### src/rtl/mc_sequencer_if.sv
// Opcode handshake, microcode ROM port and issued-word bus of the mc8051 microcode sequencer.
interface mc_sequencer_if #(
  parameter int MCODE_WIDTH = 64
);
  logic                   i_op_valid;
  logic [7:0]             i_opcode;
  logic                   o_op_ready;
  logic                   i_irq_req;
  logic                   o_irq_ack;
  logic                   i_stall;
  logic                   i_flush;
  logic                   o_rom_en;
  logic [9:0]             o_rom_addr;
  logic [MCODE_WIDTH-1:0] i_rom_data;
  logic [MCODE_WIDTH-1:0] o_mc_b;
  logic                   o_mc_valid;
  logic [3:0]             o_t_p_q;
  logic [3:0]             o_t_p_d;
  logic                   o_uc_err;

  modport master (
    input  i_op_valid, i_opcode, i_irq_req, i_stall, i_flush, i_rom_data,
    output o_op_ready, o_irq_ack, o_rom_en, o_rom_addr, o_mc_b, o_mc_valid,
           o_t_p_q, o_t_p_d, o_uc_err
  );

  modport slave (
    output i_op_valid, i_opcode, i_irq_req, i_stall, i_flush, i_rom_data,
    input  o_op_ready, o_irq_ack, o_rom_en, o_rom_addr, o_mc_b, o_mc_valid,
           o_t_p_q, o_t_p_d, o_uc_err
  );
endinterface

### src/rtl/mc_sequencer.sv
// Microcode issue side of the mc8051 core: reads up to four microcode words per opcode and
// presents each for one machine cycle of PHASES clocks, inserting interrupt entry at boundaries.
//
// state | meaning
// IDLE  | instruction boundary, ready for an opcode or interrupt entry
// FETCH | ROM read of word {cyc_idx, opcode}
// LOAD  | ROM data arrives, captured into the issue register
// ISSUE | word held on o_mc_b while the T-phase counter runs
module mc_sequencer #(
  parameter int         MCODE_WIDTH = 64,
  parameter int         PHASES      = 6,
  parameter logic [7:0] IRQ_OPCODE  = 8'hA5
) (
  input  logic           clk,
  input  logic           reset_n,
  mc_sequencer_if.master bus
);

  localparam logic [3:0] LAST_PH = 4'(PHASES - 1);

  typedef enum logic [1:0] {IDLE, FETCH, LOAD, ISSUE} state_t;

  state_t                 state;
  state_t                 nxt_state;
  logic                   ready_q;
  logic                   irq_ack_q;
  logic                   uc_err_q;
  logic                   mc_valid_q;
  logic [7:0]             opcode_q;
  logic [1:0]             cyc_idx_q;
  logic [3:0]             phase_q;
  logic [MCODE_WIDTH-1:0] mc_b_q;

  logic take_irq;
  logic take_op;
  logic chain;
  logic uc_err_set;
  logic last_ph;

  assign last_ph = (phase_q == LAST_PH);

  always_ff @(posedge clk or negedge reset_n) begin
    if (!reset_n) state <= IDLE;
    else          state <= nxt_state;
  end

  // o_op_ready is registered, so interrupt entry and flush simply decline the opcode offered
  // in the same clock; fetch keeps it valid and it is taken at the next boundary.
  always_comb begin
    nxt_state  = state;
    take_irq   = 1'b0;
    take_op    = 1'b0;
    chain      = 1'b0;
    uc_err_set = 1'b0;
    case (state)
      IDLE: begin
        if (ready_q && !bus.i_flush) begin
          if (bus.i_irq_req) begin
            take_irq  = 1'b1;
            nxt_state = FETCH;
          end else if (bus.i_op_valid) begin
            take_op   = 1'b1;
            nxt_state = FETCH;
          end
        end
      end
      FETCH: nxt_state = bus.i_flush ? IDLE : LOAD;
      LOAD:  nxt_state = bus.i_flush ? IDLE : ISSUE;
      ISSUE: begin
        if (bus.i_flush) begin
          nxt_state = IDLE;
        end else if (!bus.i_stall && last_ph) begin
          if (mc_b_q[MCODE_WIDTH-1] && cyc_idx_q != 2'd3) begin
            chain     = 1'b1;
            nxt_state = FETCH;
          end else begin
            uc_err_set = mc_b_q[MCODE_WIDTH-1];
            nxt_state  = IDLE;
          end
        end
      end
      default: nxt_state = IDLE;
    endcase
  end

  always_ff @(posedge clk or negedge reset_n) begin
    if (!reset_n) begin
      ready_q    <= 1'b0;
      irq_ack_q  <= 1'b0;
      uc_err_q   <= 1'b0;
      mc_valid_q <= 1'b0;
      opcode_q   <= 8'h00;
      cyc_idx_q  <= 2'd0;
      phase_q    <= 4'd0;
      mc_b_q     <= '0;
    end else begin
      ready_q    <= (nxt_state == IDLE);
      irq_ack_q  <= take_irq;
      uc_err_q   <= uc_err_set;
      mc_valid_q <= (state == LOAD) && (nxt_state == ISSUE);

      if (take_irq)     opcode_q <= IRQ_OPCODE;
      else if (take_op) opcode_q <= bus.i_opcode;

      if (take_irq || take_op || nxt_state == IDLE) cyc_idx_q <= 2'd0;
      else if (chain)                               cyc_idx_q <= cyc_idx_q + 2'd1;

      if (state == LOAD && nxt_state == ISSUE) mc_b_q <= bus.i_rom_data;
      else if (nxt_state != ISSUE)             mc_b_q <= '0;

      if (nxt_state != ISSUE)                    phase_q <= 4'd0;
      else if (state == ISSUE && !bus.i_stall)   phase_q <= phase_q + 4'd1;
    end
  end

  assign bus.o_op_ready = ready_q;
  assign bus.o_irq_ack  = irq_ack_q;
  assign bus.o_uc_err   = uc_err_q;
  assign bus.o_mc_valid = mc_valid_q;
  assign bus.o_mc_b     = mc_b_q;
  assign bus.o_rom_en   = (state == FETCH);
  assign bus.o_rom_addr = (state == FETCH) ? {cyc_idx_q, opcode_q} : 10'd0;
  assign bus.o_t_p_q    = phase_q;
  assign bus.o_t_p_d    = (state != ISSUE) ? 4'd0 : (last_ph ? 4'd0 : phase_q + 4'd1);

endmodule

### src/flat_wrapper.sv
// flat-port wrapper written by rule: the top's interface ports become plain ports
module mc_sequencer_flat 
#(
  parameter int         MCODE_WIDTH = 64,
  parameter int         PHASES      = 6,
  parameter logic [7:0] IRQ_OPCODE  = 8'hA5
)
  (clk, reset_n, bus_i_op_valid, bus_i_opcode, bus_i_irq_req, bus_i_stall, bus_i_flush, bus_i_rom_data, bus_o_op_ready, bus_o_irq_ack, bus_o_rom_en, bus_o_rom_addr, bus_o_mc_b, bus_o_mc_valid, bus_o_t_p_q, bus_o_t_p_d, bus_o_uc_err);
  mc_sequencer_if #(.MCODE_WIDTH(MCODE_WIDTH)) bus_i ();
  input  logic clk;
  input  logic reset_n;
  input wire logic [$bits(bus_i.i_op_valid)-1:0] bus_i_op_valid;
  input wire logic [$bits(bus_i.i_opcode)-1:0] bus_i_opcode;
  input wire logic [$bits(bus_i.i_irq_req)-1:0] bus_i_irq_req;
  input wire logic [$bits(bus_i.i_stall)-1:0] bus_i_stall;
  input wire logic [$bits(bus_i.i_flush)-1:0] bus_i_flush;
  input wire logic [$bits(bus_i.i_rom_data)-1:0] bus_i_rom_data;
  output wire logic [$bits(bus_i.o_op_ready)-1:0] bus_o_op_ready;
  output wire logic [$bits(bus_i.o_irq_ack)-1:0] bus_o_irq_ack;
  output wire logic [$bits(bus_i.o_rom_en)-1:0] bus_o_rom_en;
  output wire logic [$bits(bus_i.o_rom_addr)-1:0] bus_o_rom_addr;
  output wire logic [$bits(bus_i.o_mc_b)-1:0] bus_o_mc_b;
  output wire logic [$bits(bus_i.o_mc_valid)-1:0] bus_o_mc_valid;
  output wire logic [$bits(bus_i.o_t_p_q)-1:0] bus_o_t_p_q;
  output wire logic [$bits(bus_i.o_t_p_d)-1:0] bus_o_t_p_d;
  output wire logic [$bits(bus_i.o_uc_err)-1:0] bus_o_uc_err;
  assign bus_i.i_op_valid = bus_i_op_valid;
  assign bus_i.i_opcode = bus_i_opcode;
  assign bus_i.i_irq_req = bus_i_irq_req;
  assign bus_i.i_stall = bus_i_stall;
  assign bus_i.i_flush = bus_i_flush;
  assign bus_i.i_rom_data = bus_i_rom_data;
  assign bus_o_op_ready = bus_i.o_op_ready;
  assign bus_o_irq_ack = bus_i.o_irq_ack;
  assign bus_o_rom_en = bus_i.o_rom_en;
  assign bus_o_rom_addr = bus_i.o_rom_addr;
  assign bus_o_mc_b = bus_i.o_mc_b;
  assign bus_o_mc_valid = bus_i.o_mc_valid;
  assign bus_o_t_p_q = bus_i.o_t_p_q;
  assign bus_o_t_p_d = bus_i.o_t_p_d;
  assign bus_o_uc_err = bus_i.o_uc_err;
  mc_sequencer #(.MCODE_WIDTH(MCODE_WIDTH), .PHASES(PHASES), .IRQ_OPCODE(IRQ_OPCODE)) u_core (.clk(clk), .reset_n(reset_n), .bus(bus_i));
endmodule
### config.mk
export PLATFORM = asap7
export DESIGN_NAME = mc_sequencer_flat
export DESIGN_NICKNAME = d
export VERILOG_FILES = /design/src/rtl/mc_sequencer_if.sv /design/src/rtl/mc_sequencer.sv /design/src/flat_wrapper.sv
export SDC_FILE = /design/constraint.sdc
export NUM_CORES = 1
export LEC_CHECK = 0
export BUFFER_PORTS_ARGS = -buffer_cell BUFx2_ASAP7_75t_R
export CAP_MARGIN = 20
export CORE_UTILIZATION = 30
export CORNER = BC
export CTS_CLUSTER_SIZE = 40
export DETAILED_ROUTE_END_ITERATION = 6
export PLACE_DENSITY = 0.61
export RECOVER_POWER = 100
export SETUP_SLACK_MARGIN = 2.0
export SYNTH_ARGS = -nofsm -noshare
export SYNTH_HDL_FRONTEND = slang
export SYNTH_SLANG_ARGS = --single-unit
### constraint.sdc
# times in ps, capacitances in fF
create_clock -name clk -period 225 [get_ports clk]
set_clock_uncertainty 5 [all_clocks]
set_input_delay 33.75 -clock clk [delete_from_list [all_inputs] [get_ports clk]]
set_output_delay 33.75 -clock clk [all_outputs]
set_load 5 [all_outputs]
==> results.json, run 1 <==
{
  "status": "completed",
  "h-tree-depth": 3,
  "synth.avg_cell_area_um2": 0.164,
  "critPathBufInv": 3,
  "seq_power_share": 0.356,
  "first_pass_iters": 3,
  "ir_worst_vdd_uv": 4680,
  "min_path_cells": 3,
  "first_global_vias": 4558,
  "period_needed_ps": 221,
  "clk_path_buf_depth": 2,
  "ioPinCount": 165,
  "hold-worst-slack_ps": 2.98,
  "synth-xor-area-share": 0.00893,
  "yosysTopAreaCellShare": 0.591,
  "portBuffers": 164,
  "holdCritStartpoint": "bus_i_rom_data[32]",
  "utilization": 0.464,
  "yosysUniqueCellTypes": 32,
  "rsz0062_at_grt": "yes",
  "layout-drive-gt1-share": 0.477,
  "area_delta_synth_final_pct": 52.1,
  "slew_violations": 0,
  "syn_inst": 329,
  "clock_tree.root_cell": "BUFx4",
  "cp_top_family": "buffers and inverters",
  "rows": 49,
  "cpPeakStageDelay_ps": 53,
  "vias": 4577,
  "fmax_mhz": 4530,
  "min_period_over_period": 0.981,
  "routabilityCongestion": 0.567,
  "path_clk_slew_ps": 21,
  "seq_area_frac_synth": 0.591,
  "cp.arrival_ps": 251,
  "final_common_cell": "BUFx2",
  "dieArea_um2": 237,
  "crit_required_ps": 256,
  "tightestPinTransition_ps": 115,
  "synth_area_leader_cell": "DFFASRHQNx1",
  "via_per_inst": 5.78,
  "clk_latency_ps": 48,
  "hold_class": "input port to flip-flop",
  "p_switching_uw": 583,
  "synth-compound-area-share": 0.210,
  "final_cell_mix": "BUFx2, DFFASRHQNx1, TIEHIx1",
  "core-area_um2": 176,
  "syn_area_um2": 53.9,
  "leakagePower_uw": 0.0373,
  "synth_comb_area_leader": "compound AO/OA/AOI/OAI gates",
  "slowest_stage": "DFFASRHQNx1",
  "worstPathMaxFanout": 32,
  "synth_area_leaders": "DFFASRHQNx1, AO22x1, INVx1, NOR2x1, BUFx2",
  "cts_num_sinks": 84,
  "ant_nets": 0,
  "rrSetupSlack_ps": 4,
  "worst_setup_path_start_kind": "flip-flop",
  "cap_violations": 0,
  "n_antenna_cell": 0,
  "gr-total-overflow": 0,
  "yosys.area_share.simple": 0.0898,
  "switching_share": 0.395,
  "path_cells": "BUFx2, INVx1, AND3x1, BUFx3, AO22x1",
  "crit_cells": 5,
  "path_class": "flip-flop to flip-flop",
  "dp_hpwl_um": 975,
  "track_usage": 0.0708,
  "p_int_uw": 894,
  "initial_core_util": 0.305,
  "slew_headroom": 0.639,
  "critPathCaptureType": "flip-flop",
  "grt_start_max_net_pins": 44,
  "startpoint": "u_core.state[1]",
  "setup_viol": 0,
  "reg2regPathDepth": 5,
  "hold_violations": 0,
  "die_w_um": 15.4,
  "drc": 0,
  "finalInstanceArea_um2": 82.0,
  "power_frac_comb": 0.385,
  "async_flop_share": 1.00,
  "cts_buffers": 9,
  "r2r-start": "u_core.state[1]",
  "die_h_um": 15.4,
  "grt_first_pass_wirelength_mm": 2.18,
  "p_per_area_nw_per_um2": 18000,
  "ys.flop_type": "DFFASRHQNx1",
  "synthAdderAreaFrac": 0,
  "place_area_um2": 71.6,
  "drt_iter0_markers": 81,
  "routed_wl_mm": 1.38,
  "ys_seq_elements": 84,
  "p_total_uw": 1480,
  "yosys_warnings": 1,
  "wl_per_cell_um": 1.74,
  "nets": 767,
  "pwr-share-clk": 0.259,
  "tritoncts": "done"
}
## layer usage
layer | share of wire | wire (um) | vias to the layer above | track usage
M1 | - | - | 1730 | -
M2 | 0.35 | 483 | 2422 | 0.148
M3 | 0.49 | 671 | 311 | 0.136
M4 | 0.083 | 115 | 114 | 0.0227
M5 | 0.080 | 111 | 0 | 0.0429
M6 | 0 | 0 | 0 | 0
M7 | 0 | 0 | - | 0
## Yosys cell counts, drive strengths merged (4+ instances only)
cell / instances
DFFASRHQN: 84
INV: 82
AO22: 64
BUF: 19
NOR2: 14
NAND2: 9
AND3: 8
OA211: 8
AO21: 5
OR2: 5
AND2: 4
AO221: 4
OA21: 4
## through the flow
step	TNS (ps)	worst slack (ps)	instances
6_report	0	4.38	792
5_1_grt	-1.46	-1.46	792
4_1_cts	0	2.12	767
3_5_place_dp	0	28.7	663
3_3_place_gp	0	31.3	663
2_1_floorplan	0	28.9	412
## worst min-delay path, stage by stage
cell    delay (ps)
BUFx2           11
BUFx2           12
AO22x1          14
## flip-flops by register name, indices dropped and copies added (netlist names)
name and count:
u_core.cyc_idx_q 2, u_core.bus.o_op_ready 1, u_core.state 2, u_core.bus.o_t_p_q 4, u_core.opcode_q 8, u_core.bus.o_uc_err 1, u_core.bus.o_mc_valid 1, u_core.bus.o_irq_ack 1
u_core.bus.o_mc_b 64
## worst paths after layout
kind | to
worst min-delay path | u_core.bus.o_mc_b[32]
min in group asynchronous | u_core.opcode_q[5]
worst max register to register | u_core.bus.o_mc_b[7]
worst max-delay path | u_core.bus.o_mc_b[7]
worst min register to register | u_core.bus.o_uc_err
max in group asynchronous | u_core.bus.o_mc_b[17]
## kinds of logic after synthesis
| group | after synthesis |
|---|---|
| buffers and inverters | 101 |
| AOI/OAI and AO/OA | 88 |
| and+or+nand+nor | 52 |
| xor gates and xnor gates | 3 |
| other | 1 |
| DFF | 84 |
## power groups by stage
stage,clock [uW],combinational [uW],sequential (uW)
floorplan,0,361,528
finish,383,568,525
global route,407,593,528
CTS,393,552,524
detailed placement,0,493,539
global placement,0,490,537
## timing repair
action / 4_1_cts / 5_1_grt
hold buffers: 79 / 24
endpoints found under the hold margin: 94 / 24
gates cloned: 1 / 0
pin swaps: 1 / 3
resized for setup: 3 / 10
endpoints found under the setup margin: 12 / 8
setup buffers: 8 / 1
## cell type report
| cell class | instances | area (um^2) |
|---|---|---|
| tie cells | 84 | 3.67 |
| inverters | 82 | 3.66 |
| flip-flops and latches | 84 | 31.8 |
| clock inverters | 5 | 0.481 |
| clock buffers | 11 | 1.39 |
| fillers | 875 | 94.5 |
| repair buffers | 284 | 21.2 |
| multi-input cells | 144 | 16.8 |
| well taps | 98 | 2.86 |
(Power assumes the default switching activity.)
==> inputs of run 2 (changes only) <==
- CORE_ASPECT_RATIO: unset -> 0.7
==> run 2 against run 1 <==
Net effect: the run now ends with setup timing unresolved; final area is 1.6% lower; global-route usage is 0.41 points lower; maximum frequency is 2.2% lower; worst hold slack better by 0.27 ps; cell count is 3.5% lower; sequential power hardly changed; register-to-register slack better by 9.6 ps; critical endpoint is now bus_o_t_p_d[1]; highest routed layer unchanged.
==> results.json, run 2 (synthesis gave the netlist of run 1 again) <==
{
  "tritoncts": "done",
  "setup_tns_ps": -1.05,
  "path_clk_slew_ps": 20,
  "fmax_mhz": 4430,
  "dieArea_um2": 238,
  "portBuffers": 164,
  "ioPinCount": 165,
  "layout-drive-gt1-share": 0.469,
  "ir_worst_vdd_uv": 6460,
  "largest_register_ffs": 64,
  "min_period_over_period": 1.00,
  "fillerInstances": 898,
  "drt_iter0_markers": 50,
  "cap_violations": 0,
  "worst_setup_path_start_kind": "flip-flop",
  "core-area_um2": 177,
  "cp.arrival_ps": 187,
  "grt_first_pass_wirelength_mm": 2.07,
  "place_worst_setup_slack_ps": 30.5,
  "routabilityCongestion": 0.558,
  "vias": 4517,
  "die_h_um": 13.2,
  "via_per_inst": 5.91,
  "ant_nets": 0,
  "worstPathMaxFanout": 7,
  "setup_viol": 2,
  "cts_buffers": 9,
  "first_pass_iters": 5,
  "final_common_cell": "BUFx2",
  "leakagePower_uw": 0.0368,
  "critPathCaptureType": "output port",
  "m2_length_um": 479,
  "post-route-worst-setup-slack_ps": -0.613,
  "grt_start_max_net_pins": 41,
  "period_needed_ps": 226,
  "clk_latency_ps": 48,
  "violations": "setup timing",
  "final_cell_mix": "BUFx2, DFFASRHQNx1, TIEHIx1",
  "dp_hpwl_um": 939,
  "hold_class": "input port to async pin",
  "clk_path_buf_depth": 2,
  "p_per_area_nw_per_um2": 18100,
  "rows": 41,
  "routed_wl_mm": 1.31,
  "status": "finished with violations",
  "hold_violations": 0,
  "h-tree-depth": 3,
  "crit_required_ps": 186,
  "drc": 0,
  "wl_m3_um": 584,
  "nets": 755,
  "n_antenna_cell": 0,
  "first_global_vias": 4364,
  "clock_tree.root_cell": "BUFx4",
  "final_cells": 764,
  "initial_core_util": 0.305,
  "slew_headroom": 0.617,
  "wl_per_cell_um": 1.72,
  "rsz0062_at_grt": "yes",
  "path_class": "flip-flop to output port",
  "tightestPinTransition_ps": 123,
  "gr-total-overflow": 0,
  "slew_violations": 0,
  "dp.cells": 650,
  "die_w_um": 18.0,
  "m4_length_um": 166,
  "track_usage": 0.0667,
  "cts_num_sinks": 84,
  "area_delta_synth_final_pct": 49.7
}
[run 2: cell count changes in the layout (fill, tap and decap cells not counted)]
cell	previous run	this run
INVx3	0	1
INVx5	3	1
BUFx8	0	1
AO22x1	64	63
AO22x2	0	1
BUFx2	265	253
[run 2: worst paths after layout]
check                                      start                     to  slack [ps]  depth (start not counted)
setup reg to reg                 u_core.state[0]    u_core.cyc_idx_q[1]          14                          5
setup / recovery           u_core.bus.o_t_p_q[0]         bus_o_t_p_d[1]        -0.6                          4
min in group clk              bus_i_rom_data[24]  u_core.bus.o_mc_b[24]           3                          3
hold / removal                           reset_n  u_core.bus.o_mc_b[10]           3                          2
max in group asynchronous                reset_n  u_core.bus.o_mc_b[32]         127                          3
hold reg to reg            u_core.bus.o_mc_b[63]    u_core.bus.o_uc_err          40                          2
[run 2: timing repair]
item	in CTS	in global routing
pin swaps	5	1
setup endpoints to repair	12	12
hold endpoints to repair	77	17
gates cloned	1	0
setup buffers	4	3
gates resized for setup	9	6
hold buffers	75	15
[run 2: layout make-up]
class	instances	area [um^2]	share of cell area
sequential	84	31.8	0.395
timing repair buffer	272	20.3	0.252
tie	84	3.67	0.0455
multi-input combinational	144	16.9	0.209
clock buffer	12	1.56	0.0193
inverter	82	3.66	0.0454
tap	82	2.39	0.0296
clock inverter	4	0.350	0.00434
[run 2: power by group]
part / switching (uW) / internal (uW) / total, uW / leakage (uW)
registers: 47.0 / 478 / 525 / 0.00867
clock network: 200 / 187 / 386 / 0.00155
logic: 317 / 234 / 551 / 0.0266
[run 2: layer usage]
metal	track usage	share of wire	vias to the layer above
M1	-	-	1706
M2	0.149	0.37	2385
M3	0.119	0.45	324
M4	0.0328	0.13	102
M5	0.0310	0.061	0
M6	0	0	0
M7	0	0	-
[run 2: through the flow]
step / utilization / hold WS (ps) / area (um^2) / power [uW]
3_3_place_gp: 0.402 / 40.9 / 71.2 / 1020
3_5_place_dp: 0.402 / 41.0 / 71.2 / 1030
6_report: 0.456 / 3.25 / 80.7 / 1460
5_1_grt: 0.456 / 0.00224 / 80.7 / 1520
2_1_floorplan: - / 11.8 / 57.5 / 889
4_1_cts: 0.448 / 0.0764 / 79.3 / 1460
[run 2: worst max-delay path, stage by stage (launching register included)]
cell and delay, ps:
DFFASRHQNx1 60, BUFx6f 21, XOR2x2 23, AND3x1 17, BUFx3 17
==> inputs of run 3 (changes only) <==
- CAP_MARGIN: 20 -> 0
- CORE_UTILIZATION: 30 -> 50
- PLACE_DENSITY: 0.61 -> 0.88
==> run 3 against run 2 <==
Net effect: the run now ends clean; clock power fell by 10%; setup slack improved by 4.4 ps; register-to-register slack got worse by 9 ps; routed wire length rose by 1.2%; die area fell by 35%; total power fell by 3.6%.
==> results.json, run 3 (synthesis gave the netlist of run 1 again) <==
{
  "highest_layer": "M5",
  "multiInputGateArea_um2": 16.9,
  "first_pass_iters": 3,
  "cap_violations": 0,
  "track_usage": 0.108,
  "grt_first_pass_wirelength_mm": 2.12,
  "routabilityCongestion": 0.561,
  "tritoncts": "done",
  "dp_hpwl_um": 909,
  "critPathCaptureType": "output port",
  "portBuffers": 164,
  "drt_iter0_markers": 116,
  "nets": 740,
  "hold_violations": 0,
  "die_w_um": 14.4,
  "dieArea_um2": 154,
  "wl_per_cell_um": 1.82,
  "drc": 0,
  "initial_core_util": 0.521,
  "clk_path_buf_depth": 2,
  "final_cell_mix": "BUFx2, DFFASRHQNx1, TIEHIx1",
  "rsz0062_at_grt": "yes",
  "fillerInstances": 442,
  "r2r-start": "u_core.state[1]",
  "first_global_vias": 4409,
  "leakagePower_uw": 0.0359,
  "routed_wl_mm": 1.33,
  "reg2reg_to": "u_core.bus.o_mc_b[44]",
  "hold_class": "input port to flip-flop",
  "critPathBufInv": 1,
  "regArea_um2": 31.8,
  "cp_top_family": "flip-flops",
  "path_cells": "NOR2x1, OA211x2, BUFx3",
  "status": "completed",
  "largest_register_ffs": 64,
  "cp.arrival_ps": 182,
  "via_per_inst": 6.33,
  "cpPeakStageDelay_ps": 56,
  "layout-drive-gt1-share": 0.456,
  "path_class": "flip-flop to output port",
  "final_cells": 729,
  "cts_buffers": 9,
  "grt_start_max_net_pins": 85,
  "area_delta_synth_final_pct": 46.0,
  "reg2regPathDepth": 5,
  "setup_viol": 0,
  "p_per_area_nw_per_um2": 17900,
  "vias": 4617,
  "m4_length_um": 187,
  "worstPathMaxFanout": 5,
  "cts_num_sinks": 84,
  "crit_required_ps": 186,
  "min_path_cells": 3,
  "tightestPinTransition_ps": 286,
  "final_common_cell": "BUFx2",
  "clock_tree.root_cell": "BUFx4",
  "slew_violations": 0,
  "path_clk_slew_ps": 22,
  "clk_latency_ps": 47,
  "slew_headroom": 0.106,
  "hold-worst-slack_ps": 2.91,
  "ioPinCount": 165,
  "slowest_stage": "DFFASRHQNx1",
  "p_total_uw": 1410,
  "ir_worst_vdd_uv": 4520,
  "holdCritStartpoint": "bus_i_rom_data[8]",
  "hold-path-endpoint": "u_core.bus.o_mc_b[8]",
  "min_period_over_period": 0.983,
  "rrSetupSlack_ps": 5,
  "n_antenna_cell": 0,
  "m2_length_um": 405,
  "wl_m3_um": 635,
  "worst_setup_path_start_kind": "flip-flop",
  "utilization": 0.760,
  "dp.cells": 627,
  "die_h_um": 10.7,
  "ant_nets": 0,
  "rows": 31,
  "h-tree-depth": 3,
  "core-area_um2": 104,
  "fmax_mhz": 4520,
  "period_needed_ps": 221,
  "gr-total-overflow": 0
}
==> run 3: cell count changes in the layout (fill, tap and decap cells not counted), sizes merged <==
| cell | before | now |
|---|---|---|
| BUF | 284 | 267 |
| INV | 86 | 88 |
==> run 3: worst max path at each step <==
stage               cells past startpoint                   to                   from  slack, ps
floorplan                               5  u_core.cyc_idx_q[1]        u_core.state[1]         29
global placement                        4  u_core.cyc_idx_q[1]        u_core.state[0]         24
detailed placement                      4  u_core.cyc_idx_q[1]        u_core.state[0]         20
CTS                                     5       bus_o_t_p_d[3]  u_core.bus.o_t_p_q[1]          1
global route                            3       bus_o_t_p_d[2]        u_core.state[0]         -2
finish                                  3       bus_o_t_p_d[2]        u_core.state[0]          4
==> run 3: layout make-up <==
cell class | count | area share
Clock buffer | 10 | 0.0139
Clock inverter | 6 | 0.00723
Inverter | 82 | 0.0465
Multi-Input combinational cell | 144 | 0.215
Sequential cell | 84 | 0.405
Tap cell | 62 | 0.0230
Tie cell | 84 | 0.0467
Timing Repair Buffer | 257 | 0.243
==> run 3: worst reg2reg max path: stages, from the launching register on <==
cell and delay, ps:
DFFASRHQNx1 51, BUFx3 26, INVx1 16, AND3x1 22
BUFx3 30, AO22x1 57
==> run 3: where the power goes <==
| group | total [uW] | internal, uW | switching [uW] | leakage (uW) |
|---|---|---|---|---|
| registers | 527 | 478 | 48.9 | 0.00867 |
| logic | 535 | 218 | 317 | 0.0259 |
| clock network | 347 | 135 | 212 | 0.00128 |
==> run 3: stage by stage <==
step | TNS [ps] | worst slack (ps) | instance area (um^2)
after floorplan | 0 | 28.9 | 57.5
after global placement | 0 | 23.6 | 70.5
after detailed placement | 0 | 20.1 | 70.5
after CTS | 0 | 1.23 | 78.4
after global routing | -3.59 | -1.81 | 78.7
final | 0 | 3.79 | 78.7
==> run 3: what timing repair did <==
| item | in CTS | in global routing |
|---|---|---|
| setup endpoints to repair | 12 | 5 |
| gates cloned | 1 | 0 |
| setup buffers | 7 | 1 |
| gates resized for setup | 6 | 3 |
| pin swaps | 1 | 1 |
| hold endpoints to repair | 73 | 14 |
| hold buffers | 73 | 4 |
==> run 3: per-layer routing <==
layer  global-route usage  up-vias
M6                      0        0
M3                  0.214      429
M5                 0.0482        0
M7                      0        -
M1                      -     1676
M4                 0.0508      113
M2                  0.222     2399
